**config.mk**
```make
export PLATFORM = asap7
export DESIGN_NAME = store_packer
export DESIGN_NICKNAME = d
export VERILOG_FILES = /design/src/rtl/mips_pkg.sv /design/src/rtl/store_lane_pack.sv /design/src/rtl/store_packer.sv
export SDC_FILE = /design/constraint.sdc
export NUM_CORES = 1
export LEC_CHECK = 0
export BUFFER_PORTS_ARGS = -buffer_cell BUFx2_ASAP7_75t_R
export CAP_MARGIN = 20
export CORE_AREA = 1.5 1.5 18 18.2
export CORNER = TC
export CTS_BUF_LIST = BUFx8_ASAP7_75t_R
export DETAILED_ROUTE_END_ITERATION = 6
export DIE_AREA = 0 0 19.5 19.7
export GPL_TIMING_DRIVEN = 0
export PLACE_DENSITY = 0.72
export SYNTH_ARGS = -nofsm -noshare
export SYNTH_HDL_FRONTEND = slang
export SYNTH_SLANG_ARGS = --single-unit
```
**constraint.sdc**
```tcl
# times in ps, capacitances in fF
create_clock -name clk -period 365 [get_ports clk]
set_input_delay 36.5 -clock clk [delete_from_list [all_inputs] [get_ports clk]]
set_output_delay 36.5 -clock clk [all_outputs]
set_load 1 [all_outputs]
```
**src/rtl/mips_pkg.sv**
```systemverilog
// Shared MIPS store-path definitions: store op encodings, exception codes
// and the packed write-buffer entry format.
package mips_pkg;

    typedef enum logic [1:0] {
        ST_SW  = 2'd0,
        ST_SH  = 2'd1,
        ST_SB  = 2'd2,
        ST_RSV = 2'd3
    } st_op_e;

    localparam logic [4:0] EXC_ADES = 5'd5;
    localparam logic [4:0] EXC_RI   = 5'd10;
    localparam int         BE_W     = 4;

    typedef struct packed {
        logic [31:0]     addr;
        logic [31:0]     wdata;
        logic [BE_W-1:0] be;
    } st_entry_t;

endpackage

```
**src/rtl/store_lane_pack.sv**
```systemverilog
// Combinational lane packer: replicates the store operand across the word and
// derives byte enables, plus misalignment / illegal-op flags.
module store_lane_pack
    import mips_pkg::*;
(
    input  logic [1:0]      op,
    input  logic [1:0]      addr_lo,
    input  logic [31:0]     data,
    output logic [31:0]     wdata,
    output logic [BE_W-1:0] be,
    output logic            misalign,
    output logic            illegal
);

    always_comb begin
        wdata    = data;
        be       = '0;
        misalign = 1'b0;
        illegal  = 1'b0;
        case (st_op_e'(op))
            ST_SW: begin
                wdata    = data;
                be       = 4'b1111;
                misalign = (addr_lo != 2'b00);
            end
            ST_SH: begin
                wdata    = {2{data[15:0]}};
                be       = addr_lo[1] ? 4'b1100 : 4'b0011;
                misalign = addr_lo[0];
            end
            ST_SB: begin
                wdata = {4{data[7:0]}};
                be    = 4'b0001 << addr_lo;
            end
            default: begin
                illegal = 1'b1;
            end
        endcase
    end

endmodule

```
**src/rtl/store_packer.sv**
```systemverilog
// Store write buffer: packs MEM-stage stores into byte lanes, queues them in a
// small FIFO for the data memory, and rejects misaligned/illegal stores.
module store_packer
    import mips_pkg::*;
#(
    parameter int DEPTH = 2
) (
    input  logic                     clk,
    input  logic                     reset_n,
    input  logic                     in_valid,
    output logic                     in_ready,
    input  logic [1:0]               in_op,
    input  logic [31:0]              in_addr,
    input  logic [31:0]              in_data,
    output logic                     exc_valid,
    output logic [4:0]               exc_code,
    output logic [31:0]              exc_addr,
    output logic                     mem_valid,
    input  logic                     mem_ready,
    output logic [31:0]              mem_addr,
    output logic [31:0]              mem_wdata,
    output logic [BE_W-1:0]          mem_be,
    output logic [$clog2(DEPTH):0]   count,
    output logic                     empty
);

    localparam int            AW       = $clog2(DEPTH);
    localparam logic [AW:0]   CNT_FULL = (AW + 1)'(DEPTH);
    localparam logic [AW:0]   CNT_ONE  = (AW + 1)'(1);
    localparam logic [AW-1:0] PTR_ONE  = AW'(1);

    logic [31:0]     w_wdata;
    logic [BE_W-1:0] w_be;
    logic            w_misalign;
    logic            w_illegal;
    logic            w_accept;
    logic            w_reject;
    logic            w_enq;
    logic            w_pop;
    st_entry_t       w_entry;
    st_entry_t       w_head;

    st_entry_t       r_fifo [DEPTH];
    logic [AW-1:0]   r_wr_ptr;
    logic [AW-1:0]   r_rd_ptr;
    logic [AW:0]     r_count;
    logic            r_exc_valid;
    logic [4:0]      r_exc_code;
    logic [31:0]     r_exc_addr;

    store_lane_pack u_lane_pack (
        .op       (in_op),
        .addr_lo  (in_addr[1:0]),
        .data     (in_data),
        .wdata    (w_wdata),
        .be       (w_be),
        .misalign (w_misalign),
        .illegal  (w_illegal)
    );

    // Ready and empty depend on the occupancy only, never on the handshakes.
    assign in_ready = (r_count != CNT_FULL);
    assign empty    = (r_count == '0);
    assign count    = r_count;

    assign w_accept = in_valid && in_ready;
    assign w_reject = w_accept && (w_misalign || w_illegal);
    assign w_enq    = w_accept && !(w_misalign || w_illegal);
    assign w_pop    = mem_valid && mem_ready;

    assign w_entry.addr  = {in_addr[31:2], 2'b00};
    assign w_entry.wdata = w_wdata;
    assign w_entry.be    = w_be;

    // Storage carries no reset; the head is read asynchronously so a store
    // written at edge N is presented right after that edge.
    always_ff @(posedge clk) begin
        if (w_enq) begin
            r_fifo[r_wr_ptr] <= w_entry;
        end
    end

    assign w_head    = r_fifo[r_rd_ptr];
    assign mem_valid = !empty;
    assign mem_addr  = w_head.addr;
    assign mem_wdata = w_head.wdata;
    assign mem_be    = w_head.be;

    always_ff @(posedge clk or negedge reset_n) begin
        if (!reset_n) begin
            r_wr_ptr    <= '0;
            r_rd_ptr    <= '0;
            r_count     <= '0;
            r_exc_valid <= 1'b0;
            r_exc_code  <= '0;
            r_exc_addr  <= '0;
        end else begin
            if (w_enq) begin
                r_wr_ptr <= r_wr_ptr + PTR_ONE;
            end
            if (w_pop) begin
                r_rd_ptr <= r_rd_ptr + PTR_ONE;
            end
            case ({w_enq, w_pop})
                2'b10:   r_count <= r_count + CNT_ONE;
                2'b01:   r_count <= r_count - CNT_ONE;
                default: r_count <= r_count;
            endcase
            r_exc_valid <= w_reject;
            if (w_reject) begin
                r_exc_code <= w_illegal ? EXC_RI : EXC_ADES;
                r_exc_addr <= in_addr;
            end
        end
    end

    assign exc_valid = r_exc_valid;
    assign exc_code  = r_exc_code;
    assign exc_addr  = r_exc_addr;

endmodule

```
**asap7_excerpts/config.mk**
```make
# From asap7/config.mk (excerpt)
# A value set with ?= is a default, which the design's own settings replace.
export DONT_USE_CELLS          = *x1p*_ASAP7* *xp*_ASAP7*
export DONT_USE_CELLS          += SDF* ICG*
export IO_PLACER_H             ?= M4
export IO_PLACER_V             ?= M5
export MIN_ROUTING_LAYER       ?= M2
export MIN_CLK_ROUTING_LAYER   ?= M4
export MAX_ROUTING_LAYER       ?= M7
```
**asap7_excerpts/tech.lef**
```lef
# From asap7/lef/asap7_tech_1x_201209.lef (excerpt)
LAYER M2
  TYPE ROUTING ;
  DIRECTION HORIZONTAL ;
  WIDTH 0.018 ;
  PITCH 0.045 0.036 ;
END M2
LAYER M3
  TYPE ROUTING ;
  DIRECTION VERTICAL ;
  PITCH 0.036 ;
  WIDTH 0.018 ;
END M3
LAYER M4
  TYPE ROUTING ;
  DIRECTION HORIZONTAL ;
  PITCH 0.048 ;
  WIDTH 0.024 ;
END M4
LAYER M5
  TYPE ROUTING ;
  DIRECTION VERTICAL ;
  PITCH 0.048 ;
  WIDTH 0.024 ;
END M5
LAYER M6
  TYPE ROUTING ;
  DIRECTION HORIZONTAL ;
  PITCH 0.064 ;
  WIDTH 0.032 ;
END M6
LAYER M7
  TYPE ROUTING ;
  DIRECTION VERTICAL ;
  PITCH 0.064 ;
  WIDTH 0.032 ;
  TYPE ROUTING ;
  DIRECTION VERTICAL ;
END M7
# From asap7/lef/asap7sc7p5t_28_R_1x_220121a.lef (excerpt)
SITE asap7sc7p5t
  CLASS CORE ;
  SIZE 0.054 BY 0.270 ;
END asap7sc7p5t
```
**asap7_excerpts/setRC.tcl**
```tcl
# From asap7/setRC.tcl (excerpt)
# kohm/um and fF/um, for estimates until the routed wires are extracted.
set_layer_rc -layer M2 -resistance 4.62311E-02 -capacitance 1.84542E-01
set_layer_rc -layer M3 -resistance 3.63251E-02 -capacitance 1.53955E-01
set_layer_rc -layer M4 -resistance 2.03083E-02 -capacitance 1.89434E-01
set_layer_rc -layer M5 -resistance 1.93005E-02 -capacitance 1.71593E-01
set_layer_rc -layer M6 -resistance 1.18619E-02 -capacitance 1.76146E-01
set_layer_rc -layer M7 -resistance 1.25311E-02 -capacitance 1.47030E-01
set_wire_rc -signal -resistance 3.23151E-02 -capacitance 1.73323E-01
set_wire_rc -clock -resistance 5.13971E-02 -capacitance 1.44549E-01
```
**asap7_excerpts/cells.lib**
```liberty
/* An excerpt, not the whole library; the values are those that the flow read. Cells: for some kinds
   of gate, the type with the most total area after synthesis of run 1. Some cells of the worst
   setup path after layout of run 1 are included. Delay tables are given for some arcs of that path,
   cut to the rows and columns near its slews and loads. Where several tables fit an arc's edges,
   the slowest sets its delay; tables that set no delay on this path are left out. All files have
   the units and conditions of the first. Everything else is left out. */
/* asap7/lib/NLDM/asap7sc7p5t_AO_RVT_TT_nldm_211120.lib.gz */
library (asap7sc7p5t_AO_RVT_TT_nldm_211120) {
  delay_model : table_lookup;
  capacitive_load_unit (1,ff);
  leakage_power_unit : "1pW";
  time_unit : "1ps";
  voltage_unit : "1V";
  nom_temperature : 25;
  nom_voltage : 0.7;
  operating_conditions (PVT_0P7V_25C) {
    process : 1;
    temperature : 25;
    voltage : 0.7;
  }
  cell (AO21x1_ASAP7_75t_R) {
    area : 0.08748;
    leakage_power () {
      value : 121.333;
    }
    pin (Y) {
      direction : output;
      function : "(A1 * A2) + (B)";
    }
    pin (A1) {
      direction : input;
      capacitance : 0.556025;
    }
    pin (A2) {
      direction : input;
      capacitance : 0.57002;
    }
    pin (B) {
      direction : input;
      capacitance : 0.570737;
    }
  }
}
/* asap7/lib/NLDM/asap7sc7p5t_INVBUF_RVT_TT_nldm_220122.lib.gz */
library (asap7sc7p5t_INVBUF_RVT_TT_nldm_211120) {
  lu_table_template (delay_template_7x7_x1) {
    variable_1 : input_net_transition;
    variable_2 : total_output_net_capacitance;
  }
  cell (BUFx2_ASAP7_75t_R) {
    area : 0.0729;
    pin (Y) {
      direction : output;
      function : "A";
      timing () {
        related_pin : "A";
        timing_sense : positive_unate;
        timing_type : combinational;
        cell_rise (delay_template_7x7_x1) {
          index_1 ("5, 10, 20");
          index_2 ("1.44, 2.88, 5.76");
          values ( \
            "17.1391, 20.4947, 26.5415", \
            "18.9382, 22.2233, 28.3809", \
            "22.2077, 25.515, 31.5351" \
          );
        }
        cell_fall (delay_template_7x7_x1) {
          index_1 ("10, 20, 40, 80");
          index_2 ("5.76, 11.52, 23.04, 46.08");
          values ( \
            "28.4881, 38.1668, 57.0363, 94.5265", \
            "32.0155, 41.7962, 60.6564, 98.2173", \
            "38.7057, 48.4234, 67.1997, 104.667", \
            "48.1008, 57.9234, 76.8625, 114.324" \
          );
        }
      }
    }
    pin (A) {
      direction : input;
      capacitance : 0.534279;
    }
  }
}
/* asap7/lib/NLDM/asap7sc7p5t_OA_RVT_TT_nldm_211120.lib.gz */
library (asap7sc7p5t_OA_RVT_TT_nldm_211120) {
  lu_table_template (delay_template_7x7_x1) {
    variable_1 : input_net_transition;
    variable_2 : total_output_net_capacitance;
  }
  cell (OA21x2_ASAP7_75t_R) {
    area : 0.10206;
    leakage_power () {
      value : 177.822;
    }
    pin (Y) {
      direction : output;
      function : "(A1 * B) + (A2 * B)";
      timing () {
        related_pin : "B";
        timing_sense : positive_unate;
        timing_type : combinational;
        when : "(A1 * !A2)";
        cell_rise (delay_template_7x7_x1) {
          index_1 ("20, 40");
          index_2 ("1.44, 2.88");
          values ( \
            "25.2324, 28.9025", \
            "29.2952, 33.0099" \
          );
        }
      }
    }
    pin (A1) {
      direction : input;
      capacitance : 0.554684;
    }
    pin (A2) {
      direction : input;
      capacitance : 0.584891;
    }
    pin (B) {
      direction : input;
      capacitance : 0.572654;
    }
  }
}
/* asap7/lib/NLDM/asap7sc7p5t_SEQ_RVT_TT_nldm_220123.lib */
library (asap7sc7p5t_SEQ_RVT_TT_nldm_220123) {
  lu_table_template (delay_template_7x7) {
    variable_1 : input_net_transition;
    variable_2 : total_output_net_capacitance;
  }
  cell (DFFASRHQNx1_ASAP7_75t_R) {
    area : 0.37908;
    pin (QN) {
      direction : output;
      function : "IQN";
      timing () {
        related_pin : "CLK";
        timing_sense : non_unate;
        timing_type : rising_edge;
        cell_fall (delay_template_7x7) {
          index_1 ("5, 10, 20, 40");
          index_2 ("0.72, 1.44, 2.88");
          values ( \
            "52.3163, 58.133, 67.2161", \
            "54.0278, 59.8579, 68.9454", \
            "57.3852, 63.2169, 72.3062", \
            "63.0432, 68.8819, 77.9739" \
          );
        }
      }
    }
    pin (CLK) {
      direction : input;
      capacitance : 0.462899;
    }
    pin (D) {
      direction : input;
      capacitance : 0.561679;
    }
    pin (RESETN) {
      direction : input;
      capacitance : 0.73979;
    }
    pin (SETN) {
      direction : input;
      capacitance : 1.07945;
    }
    ff (IQN,IQNN) {
      clear : "!SETN";
      clocked_on : "CLK";
      next_state : "!D";
      preset : "!RESETN";
    }
  }
  cell (DFFHQNx1_ASAP7_75t_R) {
    area : 0.2916;
    leakage_power () {
      value : 229.737;
    }
    pin (QN) {
      direction : output;
      function : "IQN";
    }
    pin (CLK) {
      direction : input;
      capacitance : 0.474736;
    }
    pin (D) {
      direction : input;
      capacitance : 0.558822;
    }
    ff (IQN,IQNN) {
      clocked_on : "CLK";
      next_state : "!D";
    }
  }
}
/* asap7/lib/NLDM/asap7sc7p5t_SIMPLE_RVT_TT_nldm_211120.lib.gz */
library (asap7sc7p5t_SIMPLE_RVT_TT_nldm_211120) {
  lu_table_template (delay_template_7x7_x1) {
    variable_1 : input_net_transition;
    variable_2 : total_output_net_capacitance;
  }
  cell (AND4x1_ASAP7_75t_R) {
    area : 0.10206;
    leakage_power () {
      value : 92.1278;
    }
    pin (Y) {
      direction : output;
      function : "(A * B * C * D)";
    }
    pin (A) {
      direction : input;
      capacitance : 0.59462;
    }
    pin (B) {
      direction : input;
      capacitance : 0.552521;
    }
    pin (C) {
      direction : input;
      capacitance : 0.549304;
    }
    pin (D) {
      direction : input;
      capacitance : 0.567779;
    }
  }
  cell (NAND2x1_ASAP7_75t_R) {
    area : 0.08748;
    pin (Y) {
      direction : output;
      function : "(!A) + (!B)";
      timing () {
        related_pin : "A";
        timing_sense : negative_unate;
        timing_type : combinational;
        cell_rise (delay_template_7x7_x1) {
          index_1 ("40, 80");
          index_2 ("0.72, 1.44");
          values ( \
            "21.3315, 25.3203", \
            "29.1912, 34.8475" \
          );
        }
      }
    }
    pin (A) {
      direction : input;
      capacitance : 0.990183;
    }
    pin (B) {
      direction : input;
      capacitance : 0.990331;
    }
  }
}
```
# After elaboration in Yosys (flattened, before gate mapping)
# Memory sizes are Yosys's and may differ from the RTL's.
# Cells that the tools add are included.
# word_totals
register_bits,42
mem_bits_rw,132
in_bits,70
out_inout_bits,111
wordCells,38
mem_count,1
# op_classes
addsub,4
eq_ne,5
shift,1
mux,9
reduce_logical,12
# memory_table
name,words,width,read_ports,rd_ports_with_merged_regs,wr,line_no,rtl
r_fifo,2,66,1,0,1,store_packer.sv:43,st_entry_t r_fifo [DEPTH];
# ops
operator,n
one-hot mux 32 bit (2 select lines),1
one-hot mux 4 bit (3 select lines),1
two-way mux 4 bit,2
"equality test 2 x 1 -> 1 bit, second input constant",2
"equality test 2 bit, second input constant",2
logical AND 1 bit,4
logical NOT 2 bit,2
one-hot mux 2 bit (2 select lines),1
nonzero test 2 bit,2
"left shift 1 x 2 -> 4 bit, first input constant",1
two-way mux 1 bit,3
OR reduction 3 bit,1
"adder 1 bit, second input constant",2
"adder 2 x 1 -> 2 bit, second input constant",1
logical NOT 1 bit,2
"inequality test 2 bit, second input constant",1
one-hot mux 1 bit (2 select lines),1
"subtractor 2 x 1 -> 2 bit, second input constant",1
logical OR 1 bit,1

# Depth between registers and ports, before layout
# Gate-level depths: netlist of run 1.
# logic_depth
ltp_word,8
depth_mapped,8
depth_no_buf,5

# By module
# From an unflattened synthesis of run 1, not the netlist that was laid out.
# unflattened
hier_cells,937
area_unflattened_um2,122.005
# by_module_without_submodules
mod,instances,cells_each,area_per_inst_um2,seq_area_each_um2
store_packer,1,826,111.464,53.275
store_lane_pack,1,111,10.541,0.000

# Least setup slack after synthesis of run 1
# Ideal clock, no wire load.
# synth_path
path_kind,register to register
startpoint,reg r_count[0] (netlist: count[0])
endpoint,mem r_fifo[1][16] in the netlist's numbering
setup_ps,18.0
arrival_ps,247.8
required_ps,347.0
slack_ps,99.2
path_stages_with_launch,7
n_path_buf,2
period_less_slack_ps,265.8
cell_sequence,DFFASRHQNx1 > INVx2 > OA211x2 > BUFx3 > BUFx2 > AO31x2 > OA21x2
# synth_via
elab_chain_len,5
# synth_rtl
element,line_no,rtl
"start, declared",store_packer.sv:46,logic [AW:0] r_count;
"start signal, assigned",store_packer.sv:105,2'b10: r_count <= r_count + CNT_ONE;
"start signal, assigned",store_packer.sv:106,2'b01: r_count <= r_count - CNT_ONE;
"start signal, assigned",store_packer.sv:107,default: r_count <= r_count;
inequality test 2 bit,store_packer.sv:62,assign in_ready = (r_count != CNT_FULL);
logical AND 1 bit,store_packer.sv:66,assign w_accept = in_valid && in_ready;
logical AND 1 bit,store_packer.sv:68,assign w_enq = w_accept && !(w_misalign || w_illegal);
two-way mux 1 bit,store_packer.sv:78,if (w_enq) begin
two-way mux 1 bit (implied by the code),store_packer.sv:79,r_fifo[r_wr_ptr] <= w_entry;
"end, declared",store_packer.sv:43,
# Every way passes these cells.

# Worst setup path after layout of run 1
# layout_path
startpoint,reg r_rd_ptr
endpoint,out mem_addr[21]
# layout_via
elab_chain_len,1
# layout_rtl
element,line_no,rtl
"start, declared",store_packer.sv:45,logic [AW-1:0] r_rd_ptr;
"start signal, assigned",store_packer.sv:102,r_rd_ptr <= r_rd_ptr + PTR_ONE;
memory read (2 x 66 bit),-,
"end, declared",store_packer.sv:20,"output logic [31:0] mem_addr,"
# Every way passes these cells.

# The excerpt's cells in the synthesized netlist of run 1
# synth_cells_by_type
cell,n,total_area_um2
DFFHQNx1,132,38.491
DFFASRHQNx1,39,14.784
AO21x1,145,12.685
OA21x2,109,11.125
AND4x1,106,10.818
NAND2x1,79,6.911
BUFx2,77,5.613
other types (22),334,31.114
total,1021,131.541

# Slew, load and delay along the final worst setup path of run 1
# Extracted parasitics: loads include the wires, and delays are computed at the effective capacitance, not at the whole load.
# layout_path_start
path_kind,register to output
launch_clk_at_ps,63.4
# layout_path_arcs
cell,arc,edges,input_wire_delay_ps,input_slew_ps,fanout,output_load_fF,cell_delay_ps
DFFASRHQNx1,CLK -> QN,rise -> fall,0.0,18.0,1,0.61,55.8
BUFx2,A -> Y,fall -> fall,0.0,19.8,7,7.04,33.4
BUFx2,A -> Y,fall -> fall,1.8,30.4,10,10.77,42.4
BUFx2,A -> Y,fall -> fall,3.9,45.7,10,11.60,48.9
NAND2x1,A -> Y,fall -> rise,0.9,46.7,1,0.97,24.1
OA21x2,B -> Y,rise -> rise,0.1,23.9,1,1.05,25.0
BUFx2,A -> Y,rise -> rise,0.2,11.1,1,1.30,18.9
# layout_path_end
arrival_ps,319.0
required_ps,328.5
slack_ps,9.5

==> results of run 1 <==
kinds of logic (layout without fill, tap and decap cells):
kind of cell / Yosys count / count (layout) / synth area share [%]
AO/OA/AOI/OAI: 347 / 347 / 31.0
buffers and inverters: 274 / 482 / 11.9
AND/OR/NAND/NOR: 222 / 222 / 16.0
flip-flops: 171 / 171 / 40.5
XOR/XNOR: 5 / 5 / 0.610
other: 2 / 42 / 0.0665
metal layers:
metal  part of all wire [%]  vias up  track usage [%]
M1                        -     3872                -
M2                       38     5485             23.7
M3                       47      678             20.1
M4                      9.5      152             2.62
M5                      5.7        0             3.80
M6                        0        0                0
M7                        0        -                0
final timing paths:
check / slack [ps] / from / end / cells past startpoint
setup / recovery: 9 / r_rd_ptr / mem_addr[21] / 6
hold / removal: -2 / reset_n / exc_addr[22] / 1
setup reg to reg: 77 / count[0] / r_fifo[1][22] / 6
hold reg to reg: 52 / r_fifo[1][1] / r_fifo[1][1] / 1
max in group asynchronous: 317 / reset_n / exc_addr[3] / 1
min in group clk: 4 / in_addr[16] / r_fifo[1][50] / 3
worst max-delay path, stage by stage (launching register included):
cell and delay, ps:
DFFASRHQNx1 56, BUFx2 33, BUFx2 42, BUFx2 49, NAND2x1 24, OA21x2 25, BUFx2 19
state kept, by name, summed over array words and instances (netlist names):
register   count
exc_addr      32
r_rd_ptr       1
count          2
r_fifo       132
exc_code       2
r_wr_ptr       1
exc_valid      1
cells in the final DEF, fill, tap and decap left out:
| cell | n |
|---|---|
| AND2x2 | 12 |
| AND3x1 | 10 |
| AND4x1 | 106 |
| AO21x1 | 145 |
| AO31x2 | 52 |
| AO32x1 | 2 |
| AOI21x1 | 5 |
| BUFx2 | 253 |
| BUFx3 | 14 |
| BUFx4f | 3 |
| BUFx6f | 5 |
| BUFx8 | 18 |
| DFFASRHQNx1 | 39 |
| DFFHQNx1 | 132 |
| INVx1 | 174 |
| INVx2 | 2 |
| INVx3 | 4 |
| INVx4 | 4 |
| INVx5 | 1 |
| INVx6 | 4 |
| NAND2x1 | 79 |
| NOR2x1 | 9 |
| OA211x2 | 15 |
| OA21x2 | 109 |
| OAI21x1 | 19 |
| OR2x2 | 2 |
| OR3x1 | 1 |
| OR3x2 | 1 |
| OR4x1 | 2 |
| TIEHIx1 | 39 |
| TIELOx1 | 3 |
| XNOR2x2 | 4 |
| XOR2x2 | 1 |
where the power goes:
part	total (uW)	switching, uW	internal (uW)
logic	1400	657	741
clock network	404	218	186
registers	1100	125	976
total	2900	1000	1900
through the flow:
stage	hold WS [ps]	std cells
floorplan	15.3	1061
global placement	52.4	1359
detailed placement	52.9	1359
CTS	3.06	1391
global route	0.632	1391
finish	-2.32	1391
area by class of cell:
type	instances	area [sq um]
Timing Repair Buffer	176	12.8
Clock buffer	18	3.15
Clock inverter	14	1.21
Sequential cell	171	53.3
Fill cell	1506	117
Inverter	175	7.73
Multi-Input combinational cell	574	62.5
Tap cell	122	3.56
Buffer	99	7.92
Tie cell	42	1.84
==> results.toml, run 1 <==
[die]
start_util_pct = 48.5
dieArea_sq_um = 384
fp-row-count = 61
fp.dieW_microns = 19.5
die_h_microns = 19.7
io_pins = 181
coreArea_sq_um = 271

[clock_network]
numCtsBuffers = 17
cts.clk_slew.worst_paths_ps = 22
ctsResizeCount = 0
h-tree-depth = 4
holdBufCountCts = 0
cts_setup_buffers = 0
cts_root_buf = "BUFx8"
cts_sinks = 171
cts_buffer_depth = 2
clock_latency_ps = 64
cts_tree = "built"

[timing]
slew_headroom_pct = 40.6
min_period_ps = 356
fin_hold_ws_ps = -2.32
rsz0062_at_grt = "no"
min_period_over_period_pct = 97.4
drv_slew = 0
hold_viol = 4
fmax_mhz = 2810
fin_skew_ps = 4.36
finalSetupViolCount = 0
timing.final.ws_setup_ps = 9.46
tns_ps = 0
worst_pin_slew_ps = 190

[setup_path]
startpoint_type = "flop"
cp.arrival_ps = 319
crit_path_end_kind = "primary output"
criticalPathCategory = "flop to primary output"
path_max_fanout = 10
worstPathRequired_ps = 329

[logic_synthesis]
synth_warnings = 1
avgSynthCellArea_sq_um = 0.129
ys_ff_latch = 171
mappedNetlistArea_sq_um = 132
yosys.area.top_type = "DFFHQNx1"
post_synth_main_area_contributors = "DFFHQNx1 (29%), DFFASRHQNx1 (11%), AO21x1 (9.6%)"
synth_cell_types = 29
ys.flop_type = "DFFHQNx1"
synth_common_cells = "INVx1 (172), AO21x1 (145), DFFHQNx1 (132), OA21x2 (109), AND4x1 (106)"
synth_cells = 1021
ys_seq_area_share_pct = 40.5
synth_most_common_cell = "INVx1"
synth_top_area_share_pct = 29.3
ys_async_sr_fraction_pct = 22.8

[power]
vdd_drop_max_mv = 6.70
power_density_mw_per_mm2 = 18800
power.leakage_uw = 0.118
p_total_uw = 2900

[layout]
drive_above_1_share_pct = 39.7
antenna_cells = 0
final_core_util_pct = 56.8
fin_nets = 1326
area_delta_synth_final_pct = 17.1
finalInstanceArea_sq_um = 154

[placement]
place.detailed.hpwl_mm = 2.49
place_ws_ps = 75.5
port-buffer-count = 176
gp_congestion = 0.553
dpl_cell_area_sq_um = 150

[routing]
drc = 0
wl_m3_mm = 1.57
drt-pass1-iter-count = 4
route.m4.wl_microns = 317
ant_nets = 0
drtIter0Drc = 182
drt-m2-wl_mm = 1.27
wl_per_cell_microns = 2.40
wirelength_mm = 3.35
via_per_inst = 7.32
dr_total_vias = 10200

[global_routing]
grt_pass1_wl_mm = 5.05
grt_pass1_vias = 9355
grt_usage_pct = 10.3
grt_start_max_net_pins = 40
globalRouteOverflowTotal = 0

[outcome]
status = "finished with violations"
violations = "hold timing"

[min_path]
holdCritPathClass = "primary input to async pin"

[job]
cap_violations = 0
Note: power is estimated with default switching activity, not from simulation.
==> run 2, diff against run 1 <==
--- a/config.mk
+++ b/config.mk
@@ -7,13 +7,14 @@
 export LEC_CHECK = 0
 export BUFFER_PORTS_ARGS = -buffer_cell BUFx2_ASAP7_75t_R
 export CAP_MARGIN = 20
-export CORE_AREA = 1.5 1.5 18 18.2
+export CORE_AREA = 1 1 17.5 17.7
 export CORNER = TC
 export CTS_BUF_LIST = BUFx8_ASAP7_75t_R
 export DETAILED_ROUTE_END_ITERATION = 6
-export DIE_AREA = 0 0 19.5 19.7
+export DIE_AREA = 0 0 18.5 18.7
 export GPL_TIMING_DRIVEN = 0
 export PLACE_DENSITY = 0.72
+export SKIP_CTS_REPAIR_TIMING = 1
 export SYNTH_ARGS = -nofsm -noshare
 export SYNTH_HDL_FRONTEND = slang
 export SYNTH_SLANG_ARGS = --single-unit
==> run 2 against run 1 <==
  * The run still ends with hold timing unresolved
  * Wire length decreased by 2.8%
  * Sequential share of layout area decreased by 0.37 points
  * Combinational power about the same
  * Via count about the same
  * Critical path depth unchanged
  * Largest cell class unchanged
  * Highest routed layer unchanged
==> results.toml, run 2 (synthesis results as in run 1) <==
[die]
dieArea_sq_um = 346
io_pins = 181
fp-row-count = 61
start_util_pct = 48.5
fp.dieW_microns = 18.5
die_h_microns = 18.7
coreArea_sq_um = 271

[power]
vdd_drop_max_mv = 7.73
swShare_pct = 34.8
power_frac_comb_pct = 47.7
power.leakage_uw = 0.119
p_total_uw = 2930
p_clk_share_pct = 14.9
p_sw_uw = 1020
power_density_mw_per_mm2 = 18800
p_int_uw = 1910
seq_power_share_pct = 37.5

[clock_network]
cts.clk_slew.worst_paths_ps = 21
numCtsBuffers = 17
cts_tree = "built"
cts_sinks = 171
cts_buffer_depth = 2
cts_root_buf = "BUFx8"
clock_latency_ps = 65
h-tree-depth = 4

[timing]
fmax_mhz = 2800
fin_skew_ps = 3.72
worst_pin_slew_ps = 184
rsz0062_at_grt = "no"
finalSetupViolCount = 0
slew_headroom_pct = 42.4
min_period_ps = 358
tns_ps = 0
hold_viol = 12
min_period_over_period_pct = 98.0
timing.final.ws_setup_ps = 7.28
drv_slew = 0
fin_hold_ws_ps = -2.43

[setup_path]
startpoint_type = "flop"
critPathSlowestCell = "DFFASRHQNx1"
rr_worst_depth = 6
worstPathRequired_ps = 329
slowest_delay_ps = 56
criticalPathCategory = "flop to primary output"
crit_chain = "BUFx2 > BUFx2 > BUFx2 > NAND2x1 > OA21x2 > BUFx2"
crit_path_end_kind = "primary output"
cp.arrival_ps = 321
crit_top_cell = "BUFx2"
path_max_fanout = 10

[layout]
mostFrequentLayoutCells = "BUFx2 (253), INVx1 (173), AO21x1 (145)"
largest_reg_flops = 132
layout_commonest_cell = "BUFx2"
fin_nets = 1326
area_delta_synth_final_pct = 18.4
drive_above_1_share_pct = 39.8
top_register = "r_fifo"
final_core_util_pct = 57.4
antenna_cells = 0

[job]
cap_violations = 0

[outcome]
status = "finished with violations"
violations = "hold timing"

[placement]
place.detailed.hpwl_mm = 2.41
gp_congestion = 0.565
port-buffer-count = 176
place_ws_ps = 76.7

[global_routing]
grt_pass1_wl_mm = 4.93
grt_pass1_vias = 9557
globalRouteOverflowTotal = 0
grt_start_max_net_pins = 40
grt_usage_pct = 11.2

[routing]
ant_nets = 0
wirelength_mm = 3.25
drc = 0
via_per_inst = 7.32
dr_total_vias = 10200
drtIter0Drc = 156
drt-pass1-iter-count = 3
wl_per_cell_microns = 2.34

[min_path]
holdCritPathClass = "primary input to async pin"
## run 2: layout make-up
cell class,count,area (sq um)
clock inverter,14,2.87
buffer,99,7.92
clock buffer,18,3.15
inverter,175,7.73
tap,122,3.56
tie,42,1.84
fill,1506,116
timing repair buffer,176,12.8
multi-input combinational,574,62.5
sequential,171,53.3
## run 2: routing by layer
layer | GRT usage, % | wire [microns]
M7 | 0 | 0
M6 | 0 | 0
M5 | 4.26 | 185
M4 | 2.78 | 327
M3 | 21.7 | 1490
M2 | 26.4 | 1250
## run 2: final timing paths
| check | from | to | slack, ps |
|---|---|---|---|
| worst min register to register | r_fifo[1][1] | r_fifo[1][1] | 53 |
| min in group clk | in_addr[11] | exc_addr[11] | 3 |
| worst min-delay path | reset_n | exc_addr[24] | -2 |
| worst max-delay path | r_rd_ptr | mem_addr[27] | 7 |
| max in group asynchronous | reset_n | exc_addr[9] | 319 |
| worst max register to register | count[0] | r_fifo[1][24] | 76 |
## run 2: worst max-delay path: cells and delay by family (launching register included)
| family | cells | cell delay [ps] |
|---|---|---|
| buf+inv | 4 | 143 |
| simple gates | 1 | 23 |
| compound gates | 1 | 25 |
| flops | 1 | 56 |
## run 2: metrics by stage
stage	cell area, sq um	hold WS, ps	instances
2_1_floorplan	133	15.3	1061
3_3_place_gp	150	52.5	1359
3_5_place_dp	150	52.9	1359
4_1_cts	156	1.34	1391
5_1_grt	156	1.08	1391
6_report	156	-2.43	1391
## run 2: power groups by stage
| stage | registers (uW) | clock network, uW | logic [uW] |
|---|---|---|---|
| final | 1100 | 435 | 1400 |
| after CTS | 1100 | 436 | 1410 |
| after floorplan | 1110 | 0 | 1030 |
| after global routing | 1110 | 452 | 1470 |
| after detailed placement | 1120 | 0 | 1400 |
| after global placement | 1120 | 0 | 1390 |
==> run 3, diff against run 2 <==
--- a/config.mk
+++ b/config.mk
@@ -14,6 +14,7 @@
 export DIE_AREA = 0 0 18.5 18.7
 export GPL_TIMING_DRIVEN = 0
 export PLACE_DENSITY = 0.72
+export SETUP_SLACK_MARGIN = 15.0
 export SKIP_CTS_REPAIR_TIMING = 1
 export SYNTH_ARGS = -nofsm -noshare
 export SYNTH_HDL_FRONTEND = slang
==> run 3 against run 2 <==
  * The flow still finishes with violations (hold timing)
  * Final area barely moved
  * Flip-flop and latch count is the same
  * Utilization hardly changed
  * Power barely moved
  * Clock skew shrank 0.077 ps
  * Critical endpoint unchanged
  * Critical path depth stayed put
  * First-iteration DRC count fell by 0.64%
  * Worst setup slack gained 25 ps
  * Wire length is essentially flat
  * Non-clock buffer count is the same
==> results.toml, run 3 (synthesis results as in run 1) <==
[layout]
final_core_util_pct = 57.4
antenna_cells = 0
mostFrequentLayoutCells = "BUFx2 (251), INVx1 (173), AO21x1 (145)"
layout_commonest_cell = "BUFx2"
instances_no_fill = 1391
multiInputGateArea_sq_um = 62.5
num-fill-cells = 1505
finalInstanceArea_sq_um = 156
top_register = "r_fifo"
area_delta_synth_final_pct = 18.4
seq_area_sq_um = 53.3
fin_nets = 1326
drive_above_1_share_pct = 39.8
largest_reg_flops = 132

[setup_path]
rr_worst_depth = 6
path_max_fanout = 10
setup.worst_path.end = "mem_addr[27]"
crit_family = "buffers and inverters"
cp.arrival_ps = 296
crit_path_end_kind = "primary output"
r2r-end = "r_fifo[1][24]"
slowest_delay_ps = 56
crit_start = "r_rd_ptr"
critPathSlowestCell = "DFFASRHQNx1"
path_depth = 6
crit_chain = "BUFx2 > BUFx3 > BUFx3 > NAND2x1 > OA21x2 > BUFx2"
r2r_start = "count[0]"
startpoint_type = "flop"
worstPathRequired_ps = 329
r2r_slack_ps = 76
criticalPathCategory = "flop to primary output"
cp_num_buf_inv = 4

[power]
p_int_uw = 1910
p_clk_share_pct = 14.8
p_sw_uw = 1020
power_frac_comb_pct = 47.7
seq_power_share_pct = 37.5
power_density_mw_per_mm2 = 18800
vdd_drop_max_mv = 7.73
swShare_pct = 34.8
power.leakage_uw = 0.119

[timing]
fin_hold_ws_ps = -2.62
min_period_over_period_pct = 91.2
tns_ps = 0
fin_skew_ps = 3.65
finalSetupViolCount = 0
drv_slew = 0
hold_viol = 12
rsz0062_at_grt = "no"
fmax_mhz = 3010
min_period_ps = 333
worst_pin_slew_ps = 186
slew_headroom_pct = 41.9

[global_routing]
grt_usage_pct = 11.2
grt_pass1_vias = 9557
globalRouteOverflowTotal = 0
grt_pass1_wl_mm = 4.93
grt_start_max_net_pins = 40

[routing]
ant_nets = 0
wl_per_cell_microns = 2.34
drc = 0
drt-pass1-iter-count = 4
route.m4.wl_microns = 330
via_per_inst = 7.35
drt-m2-wl_mm = 1.25
drtIter0Drc = 155
wl_m3_mm = 1.49
dr_total_vias = 10200
wirelength_mm = 3.25

[clock_network]
cts_tree = "built"
clock_latency_ps = 65
h-tree-depth = 4
cts_buffer_depth = 2
cts_root_buf = "BUFx8"
cts.clk_slew.worst_paths_ps = 20
cts_sinks = 171
numCtsBuffers = 17

[die]
fp.dieW_microns = 18.5
coreArea_sq_um = 271
die_h_microns = 18.7
fp-row-count = 61
io_pins = 181
start_util_pct = 48.5
dieArea_sq_um = 346

[min_path]
holdCritPathClass = "primary input to async pin"

[outcome]
status = "finished with violations"
violations = "hold timing"

[placement]
gp_congestion = 0.565
port-buffer-count = 176
place.detailed.hpwl_mm = 2.41
dpl_cell_area_sq_um = 150
dp.cells = 1359

[job]
cap_violations = 0
==> run 3: changes by cell type in the layout (fill, tap and decap cells not counted) <==
cell	delta
BUFx3	+2
BUFx2	-2
==> run 3: metal layers <==
metal	part of all wire, %	vias up	GRT usage, %
M1	-	3872	-
M2	38	5442	26.4
M3	46	737	21.7
M4	10	174	2.78
M5	5.8	0	4.26
M6	0	0	0
M7	0	-	0
==> run 3: power by group through the flow <==
stage	Sequential [uW]	Clock (uW)	Combinational (uW)
floorplan	1110	0	1030
global placement	1120	0	1390
detailed placement	1120	0	1400
CTS	1100	436	1410
global route	1110	452	1470
finish	1100	435	1400
==> run 3: metrics by stage <==
step                      power (uW)  setup WS [ps]
after floorplan                 2140           99.2
after global placement          2510           79.5
after detailed placement        2520           76.7
after CTS                       2940           11.0
after global routing            3030           23.9
final                           2930           32.3
==> run 3: worst register-to-register path: cells and delay by family (launching register included) <==
| kind | cells | stage delay, ps |
|---|---|---|
| AOI/OAI and AO/OA | 3 | 90 |
| DFF | 1 | 79 |
| buffers and inverters | 3 | 108 |
==> run 3: area by class of cell <==
class                           count  area share (%)
Buffer                             99            5.10
Sequential cell                   171            34.2
Clock inverter                     14            1.84
Inverter                          175            4.96
Tap cell                          122            2.28
Clock buffer                       18            2.02
Tie cell                           42            1.18
Multi-Input combinational cell    574            40.2
Timing Repair Buffer              176            8.24
==> run 3: how the worst min path moves through the flow <==
stage              endpoint  slack, ps
2_1_floorplan      count[0]         15
4_1_cts            count[1]          1
3_5_place_dp   r_fifo[1][1]         53
6_report       exc_addr[24]         -3
3_3_place_gp   r_fifo[1][1]         52
5_1_grt        exc_addr[10]          1
